This run uses the ASAP7 PDK with modified .lib files. The gates' delay, capacitance and power values were changed, so the results differ from those of the original ASAP7. The other PDK files (.lef, .gds, wire RC) are unchanged.

===== src/rtl/lin_ahb_arbiter.sv =====
// AHB bus arbiter: round-robin (or fixed-priority with LIN_AHB_ARB_FIXED_PRIO_EN) grant,
// with handover only at burst ends, after locked sequences and after RETRY/SPLIT.
module lin_ahb_arbiter #(
    parameter int unsigned NUM_MST     = 4,
    parameter int unsigned DEFAULT_MST = 0,
    localparam int unsigned MW         = $clog2(NUM_MST)
) (
    input  logic               hclk,
    input  logic               hresetn,
    input  logic [NUM_MST-1:0] hbusreq,
    input  logic [NUM_MST-1:0] hlock,
    input  logic [1:0]         htrans,
    input  logic [2:0]         hburst,
    input  logic               hready,
    input  logic [1:0]         hresp,
    output logic [NUM_MST-1:0] hgrant,
    output logic [MW-1:0]      hmaster,
    output logic               hmastlock
);

    localparam int unsigned CW = 4;

    localparam logic [1:0] TR_IDLE   = 2'd0;
    localparam logic [1:0] TR_NONSEQ = 2'd2;
    localparam logic [1:0] TR_SEQ    = 2'd3;

    localparam logic [1:0] RESP_RETRY = 2'd2;
    localparam logic [1:0] RESP_SPLIT = 2'd3;

    localparam logic [2:0] BU_WRAP4  = 3'd2;
    localparam logic [2:0] BU_INCR4  = 3'd3;
    localparam logic [2:0] BU_WRAP8  = 3'd4;
    localparam logic [2:0] BU_INCR8  = 3'd5;
    localparam logic [2:0] BU_WRAP16 = 3'd6;
    localparam logic [2:0] BU_INCR16 = 3'd7;

    localparam logic [NUM_MST-1:0] DEF_GRANT  = NUM_MST'(1) << DEFAULT_MST;
    localparam logic [MW-1:0]      DEF_MASTER = MW'(DEFAULT_MST);

    typedef enum logic [1:0] {ARB, BURST, LOCKED} state_t;

    state_t             state, state_d;
    logic [CW-1:0]      beat_cnt, beat_cnt_d;
    logic [CW-1:0]      burst_len;
    logic               fixed_burst;
    logic               nonseq_acc, start_lock, start_burst;
    logic               grant_en;
    logic [MW-1:0]      winner, gidx;
    logic               win_valid;
    logic [NUM_MST-1:0] grant_d;

    // Beats-1 for fixed-length bursts; SINGLE and INCR never load the counter
    always_comb begin
        burst_len   = '0;
        fixed_burst = 1'b0;
        case (hburst)
            BU_WRAP4, BU_INCR4:   begin burst_len = CW'(3);  fixed_burst = 1'b1; end
            BU_WRAP8, BU_INCR8:   begin burst_len = CW'(7);  fixed_burst = 1'b1; end
            BU_WRAP16, BU_INCR16: begin burst_len = CW'(15); fixed_burst = 1'b1; end
            default:              begin burst_len = '0;      fixed_burst = 1'b0; end
        endcase
    end

    assign nonseq_acc  = hready && (htrans == TR_NONSEQ);
    assign start_lock  = nonseq_acc && hlock[hmaster];
    assign start_burst = nonseq_acc && fixed_burst;

    // Index of the currently granted master
    always_comb begin
        gidx = DEF_MASTER;
        for (int i = 0; i < int'(NUM_MST); i++) begin
            if (hgrant[MW'(i)]) gidx = MW'(i);
        end
    end

`ifdef LIN_AHB_ARB_FIXED_PRIO_EN
    // Lowest-index requester wins; descending scan leaves the lowest index last
    always_comb begin
        winner    = DEF_MASTER;
        win_valid = 1'b0;
        for (int i = int'(NUM_MST) - 1; i >= 0; i--) begin
            if (hbusreq[MW'(i)]) begin
                winner    = MW'(i);
                win_valid = 1'b1;
            end
        end
    end
`else
    logic [MW-1:0] rr_ptr;
    int unsigned   rr_idx;

    // Search from rr_ptr+1 with wrap; descending offset leaves the nearest requester last
    always_comb begin
        winner    = DEF_MASTER;
        win_valid = 1'b0;
        rr_idx    = 0;
        for (int i = int'(NUM_MST); i >= 1; i--) begin
            rr_idx = (int'(rr_ptr) + i) % NUM_MST;
            if (hbusreq[MW'(rr_idx)]) begin
                winner    = MW'(rr_idx);
                win_valid = 1'b1;
            end
        end
    end

    always_ff @(posedge hclk or negedge hresetn) begin
        if (!hresetn) begin
            rr_ptr <= DEF_MASTER;
        end else if (grant_en && win_valid) begin
            rr_ptr <= winner;
        end
    end
`endif

    always_comb begin
        grant_d         = '0;
        grant_d[winner] = 1'b1;
    end

    // Next state, burst counter and arbitration window
    always_comb begin
        state_d    = state;
        beat_cnt_d = beat_cnt;
        grant_en   = 1'b0;
        case (state)
            ARB: begin
                // The edge that starts a burst or locked sequence keeps the current grant
                grant_en = hready && !start_lock && !start_burst;
                if (start_lock) begin
                    state_d = LOCKED;
                end else if (start_burst) begin
                    state_d    = BURST;
                    beat_cnt_d = burst_len;
                end
            end
            BURST: begin
                grant_en = hready && (beat_cnt == CW'(1));
                if (hready && (beat_cnt == '0)) begin
                    if (start_lock) begin
                        state_d = LOCKED;
                    end else if (start_burst) begin
                        state_d    = BURST;
                        beat_cnt_d = burst_len;
                    end else begin
                        state_d = ARB;
                    end
                end else if (htrans == TR_IDLE) begin
                    state_d    = ARB;
                    beat_cnt_d = '0;
                end else if (hready && (htrans == TR_SEQ)) begin
                    beat_cnt_d = beat_cnt - CW'(1);
                end
            end
            LOCKED: begin
                if (hready && (htrans == TR_NONSEQ || htrans == TR_SEQ) && !hlock[hmaster]) begin
                    state_d = ARB;
                end
            end
            default: begin
                state_d    = ARB;
                beat_cnt_d = '0;
            end
        endcase
        // First RETRY/SPLIT cycle reopens arbitration so the grant moves on the second
        if (!hready && (hresp == RESP_RETRY || hresp == RESP_SPLIT)) begin
            state_d    = ARB;
            beat_cnt_d = '0;
        end
    end

    always_ff @(posedge hclk or negedge hresetn) begin
        if (!hresetn) begin
            state    <= ARB;
            beat_cnt <= '0;
        end else begin
            state    <= state_d;
            beat_cnt <= beat_cnt_d;
        end
    end

    // Grant register and address-phase ownership
    always_ff @(posedge hclk or negedge hresetn) begin
        if (!hresetn) begin
            hgrant    <= DEF_GRANT;
            hmaster   <= DEF_MASTER;
            hmastlock <= 1'b0;
        end else begin
            if (grant_en) hgrant <= grant_d;
            if (hready) begin
                hmaster   <= gidx;
                hmastlock <= hlock[gidx];
            end
        end
    end

endmodule

===== config.mk =====
export PLATFORM = asap7
export DESIGN_NAME = lin_ahb_arbiter
export DESIGN_NICKNAME = d
export VERILOG_FILES = /design/src/rtl/lin_ahb_arbiter.sv
export SDC_FILE = /design/constraint.sdc
export NUM_CORES = 1
export LEC_CHECK = 0
export ABC_AREA = 1
export ABC_CLOCK_PERIOD_IN_PS = 305
export BC_NLDM_LIB_FILES = /design/modified/asap7sc7p5t_AO_RVT_FF_nldm_211120.lib /design/modified/asap7sc7p5t_INVBUF_RVT_FF_nldm_220122.lib /design/modified/asap7sc7p5t_OA_RVT_FF_nldm_211120.lib /design/modified/asap7sc7p5t_SIMPLE_RVT_FF_nldm_211120.lib /design/modified/asap7sc7p5t_SEQ_RVT_FF_nldm_220123.lib
export BUFFER_PORTS_ARGS = -buffer_cell BUFx2_ASAP7_75t_R
export CAP_MARGIN = 20
export CORE_MARGIN = 2
export CORE_UTILIZATION = 48
export CORNER = BC
export DETAILED_ROUTE_END_ITERATION = 16
export GPL_TIMING_DRIVEN = 1
export HOLD_SLACK_MARGIN = 2.0
export PLACE_DENSITY = 0.71
export SETUP_SLACK_MARGIN = 50.0
export SYNTH_ARGS = -nofsm -noshare
export SYNTH_HDL_FRONTEND = slang
export SYNTH_SLANG_ARGS = --single-unit
export TNS_END_PERCENT = 20

===== constraint.sdc =====
# times in ps, capacitances in fF
create_clock -name hclk -period 305 [get_ports hclk]
set_input_delay 45.75 -clock hclk [delete_from_list [all_inputs] [get_ports hclk]]
set_output_delay 45.75 -clock hclk [all_outputs]
set_load 2 [all_outputs]

===== asap7_excerpts/config.mk =====
# From asap7/config.mk (excerpt)
# The design's config.mk overrides what is set with ?=.
export DONT_USE_CELLS          = *x1p*_ASAP7* *xp*_ASAP7*
export DONT_USE_CELLS          += SDF* ICG*
export IO_PLACER_H             ?= M4
export IO_PLACER_V             ?= M5
export MIN_ROUTING_LAYER       ?= M2
export MIN_CLK_ROUTING_LAYER   ?= M4
export MAX_ROUTING_LAYER       ?= M7

===== asap7_excerpts/tech.lef =====
# From asap7/lef/asap7_tech_1x_201209.lef (excerpt)
LAYER M1
  TYPE ROUTING ;
  DIRECTION VERTICAL ;
  PITCH 0.036 ;
  WIDTH 0.018 ;
END M1
LAYER M2
  TYPE ROUTING ;
  DIRECTION HORIZONTAL ;
  WIDTH 0.018 ;
  PITCH 0.045 0.036 ;
END M2
LAYER M3
  TYPE ROUTING ;
  DIRECTION VERTICAL ;
  PITCH 0.036 ;
  WIDTH 0.018 ;
END M3
LAYER M4
  TYPE ROUTING ;
  DIRECTION HORIZONTAL ;
  PITCH 0.048 ;
  WIDTH 0.024 ;
END M4
LAYER M5
  TYPE ROUTING ;
  DIRECTION VERTICAL ;
  PITCH 0.048 ;
  WIDTH 0.024 ;
END M5
LAYER M6
  TYPE ROUTING ;
  DIRECTION HORIZONTAL ;
  PITCH 0.064 ;
  WIDTH 0.032 ;
END M6
LAYER M7
  TYPE ROUTING ;
  DIRECTION VERTICAL ;
  PITCH 0.064 ;
  WIDTH 0.032 ;
  TYPE ROUTING ;
  DIRECTION VERTICAL ;
END M7
# From asap7/lef/asap7sc7p5t_28_R_1x_220121a.lef (excerpt)
SITE asap7sc7p5t
  CLASS CORE ;
  SIZE 0.054 BY 0.270 ;
END asap7sc7p5t

===== asap7_excerpts/setRC.tcl =====
# From asap7/setRC.tcl (excerpt)
# kohm/um and fF/um, for estimates until the routed wires are extracted.
set_layer_rc -layer M2 -resistance 4.62311E-02 -capacitance 1.84542E-01
set_layer_rc -layer M3 -resistance 3.63251E-02 -capacitance 1.53955E-01
set_layer_rc -layer M4 -resistance 2.03083E-02 -capacitance 1.89434E-01
set_layer_rc -layer M5 -resistance 1.93005E-02 -capacitance 1.71593E-01
set_layer_rc -layer M6 -resistance 1.18619E-02 -capacitance 1.76146E-01
set_layer_rc -layer M7 -resistance 1.25311E-02 -capacitance 1.47030E-01
set_wire_rc -signal -resistance 3.23151E-02 -capacitance 1.73323E-01
set_wire_rc -clock -resistance 5.13971E-02 -capacitance 1.44549E-01

===== asap7_excerpts/modified/cells.lib =====
/* modified .lib (not the original values) */
/* Excerpt of the modified library that the flow read. It holds, for a selection of cell families,
   the type with the most instances after synthesis of the first run. Some cells of the worst setup
   path after synthesis of the first run are included. Some of that path's arcs have their delay
   table, with only the index points near the path's slews and loads. Further tables are examples,
   with their first few index points only. Units and nominal conditions, the same in each file, are
   given once. Other cells, attributes and tables are omitted. */
/* /design/modified/asap7sc7p5t_AO_RVT_FF_nldm_211120.lib (modified) */
library (asap7sc7p5t_AO_RVT_FF_nldm_211120) {
  delay_model : table_lookup;
  capacitive_load_unit (1,ff);
  leakage_power_unit : "1pW";
  time_unit : "1ps";
  voltage_unit : "1V";
  nom_voltage : 0.77;
  lu_table_template (delay_template_7x7_x1) {
    variable_1 : input_net_transition;
    variable_2 : total_output_net_capacitance;
  }
  cell (AO21x1_ASAP7_75t_R) {
    area : 0.08748;
    leakage_power () {
      value : 40.1874;
    }
    pin (Y) {
      direction : output;
      function : "(A1 * A2) + (B)";
      timing () {
        related_pin : "A1";
        timing_sense : positive_unate;
        timing_type : combinational;
        cell_rise (delay_template_7x7_x1) {
          index_1 ("5, 10");
          index_2 ("0.72, 1.44, 2.88");
          values ( \
            "17.843, 21.1346, 27.0305", \
            "19.1135, 22.4105, 28.2985" \
          );
        }
      }
    }
    pin (A1) {
      direction : input;
      capacitance : 0.502206;
    }
    pin (A2) {
      direction : input;
      capacitance : 0.51368;
    }
    pin (B) {
      direction : input;
      capacitance : 0.513915;
    }
  }
}
/* /design/modified/asap7sc7p5t_INVBUF_RVT_FF_nldm_220122.lib (modified) */
library (asap7sc7p5t_INVBUF_RVT_FF_nldm_211120) {
  lu_table_template (delay_template_7x7_x1) {
    variable_1 : input_net_transition;
    variable_2 : total_output_net_capacitance;
  }
  cell (BUFx6f_ASAP7_75t_R) {
    area : 0.1458;
    leakage_power () {
      value : 120.028;
    }
    pin (Y) {
      direction : output;
      function : "A";
      timing () {
        related_pin : "A";
        timing_sense : positive_unate;
        timing_type : combinational;
        cell_rise (delay_template_7x7_x1) {
          index_1 ("10, 20, 40");
          index_2 ("5.76, 11.52, 23.04");
          values ( \
            "18.49, 22.2173, 29.1204", \
            "21.7601, 25.5036, 32.4485", \
            "26.2671, 30.1044, 37.0469" \
          );
        }
      }
    }
    pin (A) {
      direction : input;
      capacitance : 1.38649;
    }
  }
  cell (INVx1_ASAP7_75t_R) {
    area : 0.04374;
    leakage_power () {
      value : 14.025;
    }
    pin (Y) {
      direction : output;
      function : "!A";
      timing () {
        related_pin : "A";
        timing_sense : negative_unate;
        timing_type : combinational;
        cell_rise (delay_template_7x7_x1) {
          index_1 ("5, 10");
          index_2 ("0.72, 1.44");
          values ( \
            "4.06697, 5.61338", \
            "5.22433, 6.9302" \
          );
        }
      }
    }
    pin (A) {
      direction : input;
      capacitance : 0.765762;
    }
  }
}
/* /design/modified/asap7sc7p5t_OA_RVT_FF_nldm_211120.lib (modified) */
library (asap7sc7p5t_OA_RVT_FF_nldm_211120) {
  lu_table_template (delay_template_7x7_x1) {
    variable_1 : input_net_transition;
    variable_2 : total_output_net_capacitance;
  }
  power_lut_template (power_template_7x7_x1) {
    variable_1 : input_transition_time;
    variable_2 : total_output_net_capacitance;
  }
  cell (OAI21x1_ASAP7_75t_R) {
    area : 0.11664;
    leakage_power () {
      value : 67.7652;
    }
    pin (Y) {
      direction : output;
      function : "(!A1 * !A2) + (!B)";
      timing () {
        related_pin : "A2";
        timing_sense : negative_unate;
        timing_type : combinational;
        cell_rise (delay_template_7x7_x1) {
          index_1 ("10, 20, 40");
          index_2 ("0.72, 1.44");
          values ( \
            "8.35709, 10.1664", \
            "10.0912, 12.1579", \
            "12.6061, 15.1299" \
          );
        }
      }
      internal_power () {
        related_pin : "B";
        when : "(!A1 * A2)";
        rise_power (power_template_7x7_x1) {
          index_1 ("5, 10");
          index_2 ("0.72, 1.44");
          values ( \
            "0.363148, 0.37017", \
            "0.354735, 0.358973" \
          );
        }
      }
    }
    pin (A1) {
      direction : input;
      capacitance : 1.01615;
    }
    pin (A2) {
      direction : input;
      capacitance : 0.884714;
    }
    pin (B) {
      direction : input;
      capacitance : 1.13069;
    }
  }
}
/* /design/modified/asap7sc7p5t_SIMPLE_RVT_FF_nldm_211120.lib (modified) */
library (asap7sc7p5t_SIMPLE_RVT_FF_nldm_250407) {
  lu_table_template (delay_template_7x7) {
    variable_1 : input_net_transition;
    variable_2 : total_output_net_capacitance;
  }
  power_lut_template (power_template_7x7) {
    variable_1 : input_transition_time;
    variable_2 : total_output_net_capacitance;
  }
  cell (AND4x1_ASAP7_75t_R) {
    area : 0.10206;
    cell_leakage_power : 32.25;
    leakage_power () {
      value : 32.25;
    }
    pin (Y) {
      direction : output;
      function : "(A * B * C * D)";
      timing () {
        related_pin : "A";
        timing_sense : positive_unate;
        timing_type : combinational;
        cell_rise (delay_template_7x7) {
          index_1 ("5, 10");
          index_2 ("0.72, 1.44");
          values ( \
            "20.3667, 23.454", \
            "21.6053, 24.6912" \
          );
        }
      }
    }
    pin (A) {
      direction : input;
      capacitance : 0.703621;
    }
    pin (B) {
      direction : input;
      capacitance : 0.656829;
    }
    pin (C) {
      direction : input;
      capacitance : 0.654959;
    }
    pin (D) {
      direction : input;
      capacitance : 0.67416;
    }
  }
  cell (NAND2x1_ASAP7_75t_R) {
    area : 0.08748;
    cell_leakage_power : 31.3998;
    leakage_power () {
      value : 31.3998;
    }
    pin (Y) {
      direction : output;
      function : "(!A) + (!B)";
      timing () {
        related_pin : "A";
        timing_sense : negative_unate;
        timing_type : combinational;
        cell_rise (delay_template_7x7) {
          index_1 ("20, 40");
          index_2 ("2.88, 5.76");
          values ( \
            "23.455, 33.0649", \
            "31.0996, 41.8625" \
          );
        }
      }
    }
    pin (A) {
      direction : input;
      capacitance : 1.21925;
    }
    pin (B) {
      direction : input;
      capacitance : 1.22102;
    }
  }
  cell (NOR2x1_ASAP7_75t_R) {
    area : 0.08748;
    cell_leakage_power : 20.1841;
    leakage_power () {
      value : 20.1841;
    }
    pin (Y) {
      direction : output;
      function : "(!A * !B)";
      internal_power () {
        related_pin : "B";
        rise_power (power_template_7x7) {
          index_1 ("5, 10");
          index_2 ("0.72, 1.44, 2.88");
          values ( \
            "0.36715, 0.375634, 0.382459", \
            "0.357716, 0.364752, 0.374025" \
          );
        }
      }
    }
    pin (A) {
      direction : input;
      capacitance : 1.24196;
    }
    pin (B) {
      direction : input;
      capacitance : 1.25878;
    }
  }
  cell (NOR3x1_ASAP7_75t_R) {
    area : 0.16038;
    pin (Y) {
      direction : output;
      function : "(!A * !B * !C)";
      timing () {
        related_pin : "B";
        timing_sense : negative_unate;
        timing_type : combinational;
        cell_fall (delay_template_7x7) {
          index_1 ("5, 10, 20");
          index_2 ("1.44, 2.88, 5.76");
          values ( \
            "8.87852, 11.9011, 17.8133", \
            "10.1528, 13.2089, 19.161", \
            "12.6735, 15.8955, 21.8731" \
          );
        }
      }
    }
    pin (A) {
      direction : input;
      capacitance : 1.63616;
    }
    pin (B) {
      direction : input;
      capacitance : 1.592;
    }
    pin (C) {
      direction : input;
      capacitance : 1.54721;
    }
  }
  cell (OR2x2_ASAP7_75t_R) {
    area : 0.08748;
    cell_leakage_power : 72.6233;
    leakage_power () {
      value : 72.6233;
    }
    pin (Y) {
      direction : output;
      function : "(A) + (B)";
    }
    pin (A) {
      direction : input;
      capacitance : 0.470778;
    }
    pin (B) {
      direction : input;
      capacitance : 0.469074;
    }
  }
  cell (OR3x2_ASAP7_75t_R) {
    area : 0.10206;
    pin (Y) {
      direction : output;
      function : "(A) + (B) + (C)";
      timing () {
        related_pin : "A";
        timing_sense : positive_unate;
        timing_type : combinational;
        cell_fall (delay_template_7x7) {
          index_1 ("20, 40");
          index_2 ("2.88, 5.76");
          values ( \
            "23.4726, 27.2027", \
            "27.8443, 31.5863" \
          );
        }
      }
    }
    pin (A) {
      direction : input;
      capacitance : 0.536748;
    }
    pin (B) {
      direction : input;
      capacitance : 0.50277;
    }
    pin (C) {
      direction : input;
      capacitance : 0.527595;
    }
  }
  cell (TIEHIx1_ASAP7_75t_R) {
    area : 0.04374;
    cell_leakage_power : 0.588095;
    leakage_power () {
      value : 0.588095;
    }
    pin (H) {
      direction : output;
      function : "1";
    }
  }
  cell (XOR2x2_ASAP7_75t_R) {
    area : 0.16038;
    cell_leakage_power : 83.5916;
    leakage_power () {
      value : 83.5916;
    }
    pin (Y) {
      direction : output;
      function : "(A * !B) + (!A * B)";
      timing () {
        related_pin : "A";
        timing_sense : non_unate;
        timing_type : combinational;
        cell_rise (delay_template_7x7) {
          index_1 ("5, 10");
          index_2 ("1.44, 2.88");
          values ( \
            "25.5833, 28.4465", \
            "27.2084, 30.0762" \
          );
        }
      }
    }
    pin (A) {
      direction : input;
      capacitance : 1.11533;
    }
    pin (B) {
      direction : input;
      capacitance : 1.21155;
    }
  }
}
/* /design/modified/asap7sc7p5t_SEQ_RVT_FF_nldm_220123.lib (modified) */
library (asap7sc7p5t_SEQ_RVT_FF_nldm_220123) {
  lu_table_template (delay_template_7x7) {
    variable_1 : input_net_transition;
    variable_2 : total_output_net_capacitance;
  }
  power_lut_template (passive_power_template_7x1) {
    variable_1 : input_transition_time;
  }
  cell (DFFASRHQNx1_ASAP7_75t_R) {
    area : 0.37908;
    leakage_power () {
      value : 95.3355;
    }
    pin (QN) {
      direction : output;
      function : "IQN";
      timing () {
        related_pin : "CLK";
        timing_sense : non_unate;
        timing_type : rising_edge;
        cell_fall (delay_template_7x7) {
          index_1 ("5, 10, 20");
          index_2 ("1.44, 2.88, 5.76, 11.52");
          values ( \
            "40.8451, 47.2242, 56.9538, 72.645", \
            "42.3977, 48.7774, 58.5041, 74.1947", \
            "45.2216, 51.6101, 61.3373, 77.0251" \
          );
        }
      }
    }
    pin (CLK) {
      direction : input;
      capacitance : 0.533341;
      internal_power () {
        when : "(!D * !RESETN * !SETN * !QN)";
        rise_power (passive_power_template_7x1) {
          index_1 ("5, 10");
          values ( \
            "0.210735, 0.207686" \
          );
        }
      }
    }
    pin (D) {
      direction : input;
      capacitance : 0.660835;
    }
    pin (RESETN) {
      direction : input;
      capacitance : 0.851084;
    }
    pin (SETN) {
      direction : input;
      capacitance : 1.23433;
    }
    ff (IQN,IQNN) {
      clear : "!SETN";
      clocked_on : "CLK";
      next_state : "!D";
      preset : "!RESETN";
    }
  }
}

The following results are with the modified .lib, not the original.
-- Word level (Yosys, flattened, before mapping)
Cells that the tools add are included.
- memories kept: 0
- bits in registers: 15
- bits in latches: 0
- input bits: 18
- bits in read-only memories: 0
- memory bits (writable): 0
- magnitude comparators: 8
- mux-type cells: 42
- shifts and indexed selects: 0
- equal/unequal tests: 18
- bitwise operators: 0
- multipliers: 0
- reduce and logical (&&, ||, !) cells: 28
- divide/modulo/power cells: 0
- $add $sub $neg: 5
- operators by type and width (operator ; count):
    2-to-1 mux 4 bit ; 6
    case mux 4 bit (3 select lines) ; 2
    2-to-1 mux 2 bit ; 11
    < comparator 2 x 3 -> 1 bit (second input constant) ; 7
    2-to-1 mux 1 bit ; 14
    logical AND 1 bit ; 13
    binary-select mux 1 bit (select 2 bit) ; 6
    == test 3 bit (second input constant) ; 4
    == test 2 bit (second input constant) ; 5
    inequality test 4 bit (second input constant) ; 2
    == test 3 x 2 -> 1 bit (second input constant) ; 2
    case mux 2 bit (3 select lines) ; 1
    OR reduction 2 bit ; 3
    OR reduction 6 bit ; 1
    inequality test 5 bit (second input constant) ; 1
    adder 2 x 1 -> 2 bit (second input constant) ; 2
    adder 2 bit (second input constant) ; 2
    == test 4 x 1 -> 1 bit (second input constant) ; 1
    zero test 1 bit ; 4
    zero test 2 bit ; 2
    zero test 4 bit ; 1
    subtractor 4 x 1 -> 4 bit (second input constant) ; 1
    inequality test 3 bit (second input constant) ; 1
    AND reduction 3 bit ; 1
    other kinds (7) ; 8

-- Longest topological paths before layout
Gate-level depths: netlist of the first run.
- word-level depth: 11
- gate-level depth with buffers: 11

-- Worst setup path before layout of the first run
Ideal clock, no wire load.
- kind: flip-flop to flip-flop
- start point: reg beat_cnt[0]
- end point: reg beat_cnt[3]
- arrival: 186.6 ps
- path slack: 103.4 ps
- cell stages (with the launch flop): 8
- clock period less this slack: 201.6 ps
- path buffers: 1
- cell sequence: DFFASRHQNx1 -> NAND2x1 -> NOR3x1 -> OR3x2 -> OAI21x1 -> BUFx6f -> NOR3x1 -> NOR2x2
- longest elaborated chain between the ends: 6
- RTL lines (element ; line ; source):
    start: declaration ; 43 ; logic [CW-1:0] beat_cnt, beat_cnt_d;
    start signal: assignment ; 177 ; beat_cnt <= beat_cnt_d;
    subtractor 4 x 1 -> 4 bit ; 151 ; beat_cnt_d = beat_cnt - CW'(1);
    2-to-1 mux 4 bit ; 150 ; end else if (hready && (htrans == TR_SEQ)) begin
    2-to-1 mux 4 bit ; 147 ; end else if (htrans == TR_IDLE) begin
    2-to-1 mux 4 bit ; 138 ; if (hready && (beat_cnt == '0)) begin
    case mux 4 bit (3 select lines) ; 125 ; case (state)
    2-to-1 mux 4 bit ; 165 ; if (!hready && (hresp == RESP_RETRY || hresp == RESP_SPLIT)) begin
Parallel ways exist; a longest one is shown, timed or not. The select of a mux whose other input is x is not followed.
A chain may end at the register's enable or synchronous reset.

-- Final worst setup path of the first run
Same ends and word-level chain as after synthesis.

-- Use of the excerpt's cells after synthesis of the first run
- instances and area (cell type ; count ; area of all instances (µm²)):
    INVx1 ; 38 ; 1.662
    NOR2x1 ; 35 ; 3.062
    OAI21x1 ; 33 ; 3.849
    NAND2x1 ; 16 ; 1.400
    DFFASRHQNx1 ; 14 ; 5.307
    AO21x1 ; 4 ; 0.350
    OR2x2 ; 4 ; 0.350
    NOR3x1 ; 3 ; 0.481
    XOR2x2 ; 3 ; 0.481
    BUFx6f ; 3 ; 0.437
    AND4x1 ; 2 ; 0.204
    OR3x2 ; 2 ; 0.204
    TIEHIx1 ; 1 ; 0.044
    other types (13) ; 23 ; 2.464
    all cells ; 181 ; 20.295

-- Cell delays on the worst setup path before layout of the first run
Ideal clock, no wire load.
- kind: flip-flop to flip-flop
- clock arrival at the launching flip-flop: 0.0 ps
- arcs (cell type ; pins ; edges ; input slew (ps) ; fanout ; output load (fF) ; cell delay (ps) ; arrival at the output (ps)):
    DFFASRHQNx1 ; CLK -> QN ; rise -> fall ; 0.0 ; 5 ; 4.57 ; 51.4 ; 51.4
    NAND2x1 ; A -> Y ; fall -> rise ; 35.2 ; 4 ; 4.05 ; 33.5 ; 84.9
    NOR3x1 ; A -> Y ; rise -> fall ; 42.6 ; 6 ; 3.99 ; 21.6 ; 106.5
    OR3x2 ; A -> Y ; fall -> fall ; 25.6 ; 3 ; 3.27 ; 25.2 ; 131.7
    OAI21x1 ; A2 -> Y ; fall -> rise ; 11.9 ; 1 ; 1.39 ; 10.4 ; 142.1
    BUFx6f ; A -> Y ; rise -> rise ; 13.9 ; 8 ; 10.99 ; 23.2 ; 165.3
    NOR3x1 ; B -> Y ; rise -> fall ; 18.5 ; 1 ; 2.53 ; 14.7 ; 180.0
    NOR2x2 ; B -> Y ; fall -> rise ; 18.7 ; 1 ; 0.66 ; 6.6 ; 186.6
- arrival: 186.6 ps
- required time: 290.0 ps
- path slack: 103.4 ps

The following results are with the modified .lib, not the original.
==> impl_metrics.toml, run 1 <==
[run_status]
run_status = "complete, no violations"

[clock_network]
clock_latency_ps = 41
cts_hold_buf = 0
cts_root_buf = "BUFx2"
clk_path_buf_depth = 2
clk_pin_slew_ps = 24
cts_tree = "done"
cts-buffers-inserted = 3
cts_resized = 0
cts_setup_buffers = 0
htree_levels = 1
numClockSinks = 14

[route]
wl_m3_um = 169
drt_iter0_drc = 14
drt-m2-wl_um = 153
vias_per_cell = 5.78
m4WireLength_um = 29
route.detailed.drc = 0
vias = 1491
drtPass1Iterations = 2
antenna_left = 0
routed_wl_um = 369
wl_per_cell_um = 1.43

[pwr]
clock_power_share_pct = 6.1
p_int_w = 0.000185
total_power_w = 0.000500
switching_power_w = 0.000314
ir_worst_vdd_uv = 5580
p_seq_share_pct = 19.0
p_leak_nw = 6.10
combPwrFrac_pct = 74.9
powerDensity_mw_per_mm2 = 21400
swShare_pct = 62.9

[critical_path]
critical-path-top-delay-family = "simple AND/OR/NAND/NOR gates"
crit_cells = 6
cpPeakStageDelay_ps = 59
slowest_stage = "DFFASRHQNx1"
crit_start = "beat_cnt[0]"
cp-start-kind = "flop"
critPathCaptureType = "flop"
reg2reg_depth = 6
rrSetupSlack_ps = 73
path_cells = "NAND2x1 -> NOR3x1 -> OR3x2 -> OAI21x1 -> NOR3x1 -> NOR2x2"
cp_num_buf_inv = 0
cp.required_ps = 335
arrival_ps = 262
worst_path_most_repeated_cell = "NOR3x1"
rr_startpoint = "beat_cnt[0]"
path_class = "flop to flop"
path_max_fanout = 8

[floorplan]
io_pins = 25
rows = 23
start_util_pct = 50.9
die_h_um = 10.5
core-area_um2 = 39.9
dieArea_um2 = 110
die_w_um = 10.5

[timing]
setup_tns_ps = 0
fin_crit_sh_pct = 76.0
rsz0062_at_grt = "no"
max_freq_mhz = 4310
drv_slew = 0
relSlewSlack_pct = 73.5
period_minus_slack_ps = 232
fin_skew_ps = 2.77
setup_viol = 0
worstMarginPinSlew_ps = 85.0
finalHoldViolCount = 0

[final_layout]
antenna_cells = 0
nets = 232
layout_common_cells = "38 x INVx1, 35 x NOR2x1, 33 x OAI21x1, 22 x BUFx2, 16 x NAND2x1"
areaGrowthSynthToFinish_pct = 14.8
layout.cells.non_filler = 258
layout_commonest_cell = "INVx1"
fillers = 236
drive_gt1_share_pct = 20.3

[synth]
yosys.area_share.simple_pct = 33.3
synth_ff_type = "DFFASRHQNx1"
yosysUniqueCellTypes = 26
yosys_warnings = 1
synth_compound_gate_area_share_pct = 24.8
avgSynthCellArea_um2 = 0.112
yosysSeqAreaShare_pct = 26.1
synth_area_um2 = 20.3
ys_seq_elements = 14
netlist_instances = 181
synth_comb_area_leader = "simple AND/OR/NAND/NOR gates"
synth_fa_ha_area_share_pct = 0
synthXorXnorAreaFrac_pct = 3.16
synthArstFlopShare_pct = 100

[placed_design]
io_buffers = 19
place_inst = 255
hpwl_um = 317
gp_congestion = 0.526

[grt]
gr-total-overflow = 0
grt_max_degree = 15
grt_pass1_vias = 1491
grt_pass1_wl_um = 621
grt_usage_pct = 4.24
grt_use_m2_pct = 9.49
grt_most_used_layer = "M2"
gr-usage-m3_pct = 8.16
use_m4_pct = 1.39

[worst_hold_path]
hp-class = "input pin to async pin"

[job]
cap_violations = 0
## path summary, 6_finish.rpt
check                                   end
worst min register to register    hmastlock
min in group hclk                  state[1]
worst max register to register  beat_cnt[3]
worst max-delay path            beat_cnt[3]
max in group asynchronous         hgrant[0]
worst min-delay path               state[0]
## worst register-to-register path, stage by stage, from the launching register on
cell and delay [ps]:
DFFASRHQNx1 59, NAND2x1 37, NOR3x1 24, OR3x2 27
OAI21x1 35, NOR3x1 29, NOR2x2 8
## registers in the layout (all words and copies together) (netlist names)
signal and count:
state 2, hgrant 4, rr_ptr 2, hmastlock 1, hmaster 1, beat_cnt 4
## power groups by stage
stage               combinational, W   clock, W  sequential, W
finish                      0.000374  0.0000302      0.0000949
global route                0.000396  0.0000339      0.0000973
CTS                         0.000377  0.0000313      0.0000951
detailed placement          0.000376          0      0.0000964
global placement            0.000367          0      0.0000956
floorplan                   0.000350          0      0.0000843
## cells by family after synthesis
group,count (synthesis)
flops,14
compound gates,44
simple gates,71
buf+inv,46
other cells,2
xor+xnor,4
## per-stage QoR
| step | instance area [um2] | hold slack, ps | setup WS [ps] | util [%] |
|---|---|---|---|---|
| after detailed placement | 23.1 | 46.6 | 67.2 | 57.8 |
| after floorplan | 20.9 | 19.7 | 103 | - |
| after CTS | 23.3 | 12.5 | 73.9 | 58.4 |
| after global placement | 23.1 | 47.5 | 71.0 | 57.8 |
| final | 23.3 | 12.0 | 73.1 | 58.4 |
| after global routing | 23.3 | 10.8 | 65.5 | 58.4 |
## cell usage after synthesis (2+ instances only)
library cell / n / area, um2
BUFx6f: 3 / 0.437
OA21x2: 3 / 0.306
OAI22x1: 2 / 0.292
NOR3x1: 3 / 0.481
INVx1: 38 / 1.66
INVx2: 3 / 0.175
AND4x1: 2 / 0.204
DFFASRHQNx1: 14 / 5.31
OR3x2: 2 / 0.204
OR2x2: 4 / 0.350
AO21x1: 4 / 0.350
XOR2x2: 3 / 0.481
OAI21x1: 33 / 3.85
AOI21x1: 2 / 0.233
NOR2x1: 35 / 3.06
OR4x1: 3 / 0.306
NAND2x1: 16 / 1.40
NAND2x2: 3 / 0.437
## routing by layer
layer | part of all wire [%] | vias up
M1 | - | 605
M2 | 41 | 810
M3 | 46 | 65
M4 | 7.9 | 11
M5 | 4.6 | 0
M6 | 0 | 0
M7 | 0 | -
## area by class of cell
cell class,count,area [um2],share of cell area (%)
Clock buffer,3,0.219,0.939
Inverter,42,1.95,8.39
Multi-Input combinational cell,119,12.4,53.4
Sequential cell,14,5.31,22.8
Tap cell,46,1.34,5.76
Tie cell,15,0.656,2.82
Timing Repair Buffer,19,1.39,5.94
(Power assumes the default switching activity.)
==> inputs of run 2 (changes only) <==
ABC_AREA = 0   (was 1)
ABC_CLOCK_PERIOD_IN_PS = 234   (was 305)
PLACE_DENSITY = 0.72   (was 0.71)
clock period = 234 ps   (was 305 ps; I/O delays follow)
The following results are with the modified .lib, not the original.
==> run 2 against run 1 <==
Synthesized cell count is 29% lower; flip-flop and latch count unchanged; power decreased by 26%; final cell count shrank 17%; global-route usage up 0.12 points; sequential power is 7% higher; largest power group unchanged; worst setup slack got worse by 37 ps; non-clock buffer count up 11.
==> impl_metrics.toml, run 2 <==
[timing]
drv_slew = 0
fin_crit_sh_pct = 84.4
finalHoldViolCount = 0
fin_skew_ps = 3.14
relSlewSlack_pct = 80.0
period_minus_slack_ps = 197
setup_tns_ps = 0
worstMarginPinSlew_ps = 64.1
rsz0062_at_grt = "yes"
max_freq_mhz = 5060
setup_viol = 0
setup_slack_ps = 36.5

[route]
drt-m2-wl_um = 125
wl_m3_um = 180
routed_wl_um = 351
vias = 1392
antenna_left = 0
drtPass1Iterations = 2
highest-signal-layer = "M5"
m4WireLength_um = 32
drt_iter0_drc = 29
vias_per_cell = 6.54
wl_per_cell_um = 1.65
route.detailed.drc = 0

[final_layout]
layout_common_cells = "23 x BUFx2, 20 x INVx1, 14 x DFFASRHQNx1, 14 x TIEHIx1"
areaGrowthSynthToFinish_pct = 24.6
top_regs = "beat_cnt: 4 flops, hgrant: 4 flops"
antenna_cells = 0
drive_gt1_share_pct = 37.4
nets = 190
layout_commonest_cell = "BUFx2"
multi_input_area_um2 = 9.52
fillers = 173
area.sequential_um2 = 5.31

[floorplan]
die_w_um = 9.84
rows = 21
io_pins = 25
core-area_um2 = 32.8
dieArea_um2 = 96.9
die_h_um = 9.84
start_util_pct = 50.0

[synth]
yosysSeqAreaShare_pct = 32.4
synth_ff_type = "DFFASRHQNx1"
synthArstFlopShare_pct = 100
yosys.area.top_type_share_pct = 32.4
synth_area_um2 = 16.4
synth_top_area_cell = "DFFASRHQNx1"
yosysUniqueCellTypes = 37
avgSynthCellArea_um2 = 0.127
yosysMostFrequentCell = "INVx1"
synth_common_cells = "20 x INVx1, 14 x DFFASRHQNx1, 11 x AO21x1, 11 x NAND2x1, 9 x OA21x2"
netlist_instances = 129
ys_seq_elements = 14
yosys_warnings = 1
synth.area.top_cells = "DFFASRHQNx1 32%, AO21x1 5.9%, NAND2x1 5.9%"

[grt]
grt_max_degree = 15
grt_usage_pct = 4.36
gr-total-overflow = 0
grt_pass1_wl_um = 567
grt_pass1_vias = 1258

[clock_network]
numClockSinks = 14
clk_pin_slew_ps = 27
htree_levels = 1
clk_path_buf_depth = 2
clock_latency_ps = 42
cts_root_buf = "BUFx2"
cts_tree = "done"
cts-buffers-inserted = 3

[job]
cap_violations = 0

[placed_design]
io_buffers = 19
dp_slack_ps = 18.1
hpwl_um = 279
gp_congestion = 0.497

[critical_path]
critPathCaptureType = "flop"
cp.required_ps = 263
path_max_fanout = 7
cp-start-kind = "flop"
arrival_ps = 227
path_class = "flop to flop"

[pwr]
p_leak_nw = 5.34
ir_worst_vdd_uv = 8470
powerDensity_mw_per_mm2 = 18200

[worst_hold_path]
hp-class = "input pin to async pin"

[run_status]
run_status = "complete, no violations"
-- run 2: cell count changes in the layout (fill, tap and decap cells not counted), moves of 5 or more --
cell | previous run | this run
AND2x2 | 0 | 6
AO21x1 | 4 | 11
AO221x1 | 0 | 5
AOI21x1 | 2 | 7
BUFx3 | 0 | 10
INVx1 | 38 | 20
NAND2x1 | 16 | 11
NOR2x1 | 35 | 1
OA21x2 | 3 | 9
OAI21x1 | 33 | 1
-- run 2: area by class of cell --
class,count,area share (%)
Multi-Input combinational cell,86,46.6
Timing Repair Buffer,30,11.4
Tap cell,42,6.00
Inverter,22,5.07
Sequential cell,14,26.0
Clock buffer,4,1.64
Tie cell,15,3.21
-- run 2: kinds of logic (layout without fill, tap and decap cells) --
kind of cell	after synthesis	count (layout)	share of synthesized area (%)
AO/OA/AOI/OAI	48	48	35.1
AND/OR/NAND/NOR	36	36	21.1
buffers and inverters	27	56	8.99
flip-flops	14	14	32.4
other	2	15	0.534
XOR/XNOR	2	2	1.96
-- run 2: routing by layer --
| layer | vias to the layer above | track usage (%) |
|---|---|---|
| M7 | - | 0 |
| M6 | 0 | 0 |
| M5 | 0 | 1.30 |
| M4 | 16 | 1.28 |
| M3 | 89 | 9.31 |
| M2 | 759 | 9.13 |
| M1 | 528 | - |
-- run 2: stage by stage --
step,cell area [um2],hold slack [ps],power (W),cells,util (%)
5_1_grt,20.4,15.3,0.000389,213,62.3
3_5_place_dp,19.4,45.3,0.000313,201,59.2
6_report,20.4,15.8,0.000371,213,62.3
2_1_floorplan,17.0,9.05,0.000275,142,-
3_3_place_gp,19.4,43.5,0.000309,201,59.2
4_1_cts,20.1,15.6,0.000368,209,61.2
-- run 2: final timing paths --
path	startpoint	cells past startpoint	slack, ps	endpoint
setup / recovery	hmaster[0]	5	37	hgrant[3]
hold / removal	hresetn	2	16	hmaster[0]
setup reg to reg	hmaster[0]	5	37	hgrant[3]
hold reg to reg	hmastlock	1	45	hmastlock
max in group asynchronous	hresetn	2	186	hgrant[0]
min in group hclk	hlock[1]	4	25	hmastlock
-- run 2: critical path: stages, from the launching register on --
cell         delay, ps
DFFASRHQNx1         53
BUFx3               24
OAI21x1             11
AO211x2             40
AO221x1             39
OA21x2              16
-- run 2: timing repair --
| item | in CTS | in global routing |
|---|---|---|
| hold buffers | 1 | 0 |
| setup endpoints to repair | 9 | 10 |
| pin swaps | 4 | 6 |
| setup buffers | 3 | 4 |
| hold endpoints to repair | 10 | 0 |
| gates cloned | 0 | 0 |
| gates resized for setup | 0 | 0 |
-- run 2: where the power goes --
part | switching [W] | internal, W | total [W]
logic | 0.000117 | 0.000105 | 0.000221
registers | 0.0000260 | 0.0000758 | 0.000102
clock network | 0.0000327 | 0.0000154 | 0.0000481
total | 0.000175 | 0.000196 | 0.000371
==> inputs of run 3 (changes only) <==
ABC_CLOCK_PERIOD_IN_PS = 210   (was 234)
clock period = 210 ps   (was 234 ps; I/O delays follow)
The following results are with the modified .lib, not the original.
==> run 3 against run 2 <==
Fmax is 0.40% higher; via count down 5.8%; sequential share of layout area up 0.47 points; flip-flop and latch count unchanged; worst setup slack got worse by 23 ps; final cell count is 1.9% lower; combinational power rose by 9.0%; critical endpoint is now hgrant[1].
==> impl_metrics.toml, run 3 (synthesized netlist as in run 2, its figures left out) <==
[critical_path]
r2r_end = "hgrant[1]"
critPathCaptureType = "flop"
cpPeakStageDelay_ps = 58
cp.required_ps = 241
reg2reg_depth = 5
cp_num_buf_inv = 0
slowest_stage = "DFFASRHQNx1"
rrSetupSlack_ps = 13
critical-path-top-delay-family = "compound AO/OA/AOI/OAI gates"
cp-start-kind = "flop"
path_class = "flop to flop"
arrival_ps = 227
rr_startpoint = "rr_ptr[1]"
crit_start = "rr_ptr[1]"
crit_cells = 5
path_max_fanout = 5
worst_path_most_repeated_cell = "AO221x1"
endpoint = "hgrant[1]"
path_cells = "NAND2x1 -> AO22x2 -> AO221x1 -> AO221x1 -> OA21x2"

[grt]
grt_pass1_wl_um = 559
grt_usage_pct = 4.28
grt_max_degree = 15
gr-total-overflow = 0
grt_pass1_vias = 1224

[timing]
worstMarginPinSlew_ps = 63.6
rsz0062_at_grt = "yes"
setup_slack_ps = 13.3
max_freq_mhz = 5080
setup_viol = 0
relSlewSlack_pct = 80.1
finalHoldViolCount = 0
period_minus_slack_ps = 197
fin_skew_ps = 2.36
setup_tns_ps = 0
fin_crit_sh_pct = 93.7
drv_slew = 0

[run_status]
run_status = "complete, no violations"

[route]
antenna_left = 0
drt-m2-wl_um = 121
vias_per_cell = 6.27
routed_wl_um = 334
route.detailed.drc = 0
drt_iter0_drc = 16
vias = 1311
m4WireLength_um = 41
wl_m3_um = 162
drtPass1Iterations = 3
wl_per_cell_um = 1.60

[placed_design]
dp_slack_ps = -1.15
io_buffers = 19
gp_congestion = 0.512
hpwl_um = 280

[final_layout]
post-route-util_pct = 61.2
top_regs = "beat_cnt: 4 flops, hgrant: 4 flops"
layout_commonest_cell = "BUFx2"
nets = 187
areaGrowthSynthToFinish_pct = 22.3
layout_common_cells = "23 x BUFx2, 20 x INVx1, 14 x DFFASRHQNx1, 14 x TIEHIx1"
antenna_cells = 0
drive_gt1_share_pct = 36.5

[floorplan]
die_w_um = 9.84
dieArea_um2 = 96.9
rows = 21
core-area_um2 = 32.8
io_pins = 25
start_util_pct = 50.0
die_h_um = 9.84

[clock_network]
htree_levels = 1
clock_latency_ps = 41
cts_setup_buffers = 0
cts-buffers-inserted = 3
cts_tree = "done"
cts_root_buf = "BUFx2"
clk_path_buf_depth = 2
clk_pin_slew_ps = 24
numClockSinks = 14

[worst_hold_path]
hp-class = "input pin to async pin"

[pwr]
p_leak_nw = 5.17
ir_worst_vdd_uv = 8840
powerDensity_mw_per_mm2 = 19900

[job]
cap_violations = 0
==> run 3: report_power, final <==
part	leakage (nW)	internal, W	switching (W)
clock	0.0600	0.0000108	0.0000328
combinational	4.32	0.000114	0.000127
sequential	0.792	0.0000845	0.0000304
total	5.17	0.000209	0.000191
==> run 3: stage by stage <==
| step | std cells | instance area, um2 | hold WS (ps) | total power (W) |
|---|---|---|---|---|
| 6_report | 209 | 20.0 | 12.5 | 0.000400 |
| 5_1_grt | 209 | 20.0 | 11.1 | 0.000421 |
| 4_1_cts | 209 | 20.0 | 13.2 | 0.000402 |
| 3_5_place_dp | 205 | 19.8 | 43.8 | 0.000357 |
| 3_3_place_gp | 205 | 19.8 | 43.6 | 0.000353 |
| 2_1_floorplan | 142 | 17.0 | 5.45 | 0.000309 |
==> run 3: repair_timing <==
| item | CTS | global route |
|---|---|---|
| gates resized for setup | 0 | 0 |
| endpoints found under the setup margin | 14 | 14 |
| hold endpoints to repair | 13 | 0 |
| pin swaps | 5 | 0 |
| hold buffers | 1 | 0 |
==> run 3: routing by layer <==
metal	part of all wire [%]	global-route usage [%]
M5	2.7	1.30
M2	36	9.14
M6	0	0
M7	0	0
M4	12	2.02
M3	49	8.40
==> run 3: area by class of cell <==
class,count,area (um2)
inverter,22,1.04
clock buffer,3,0.219
sequential,14,5.31
tap,42,1.22
tie,15,0.656
multi-input combinational,86,9.54
fill,188,12.7
timing repair buffer,27,2.07
==> run 3: worst min path at each step <==
stage	startpoint	end	slack, ps	cells after the start
floorplan	hresetn	hgrant[0]	5	0
global placement	hresetn	rr_ptr[0]	44	1
detailed placement	hresetn	rr_ptr[0]	44	1
CTS	hresetn	rr_ptr[0]	13	2
global route	hresetn	rr_ptr[0]	11	2
finish	hresetn	rr_ptr[1]	13	2
==> run 3: worst reg2reg max path, stage by stage, from the launching register on <==
cell and delay, ps:
DFFASRHQNx1 58, NAND2x1 16, AO22x2 26, AO221x1 38, AO221x1 32, OA21x2 16
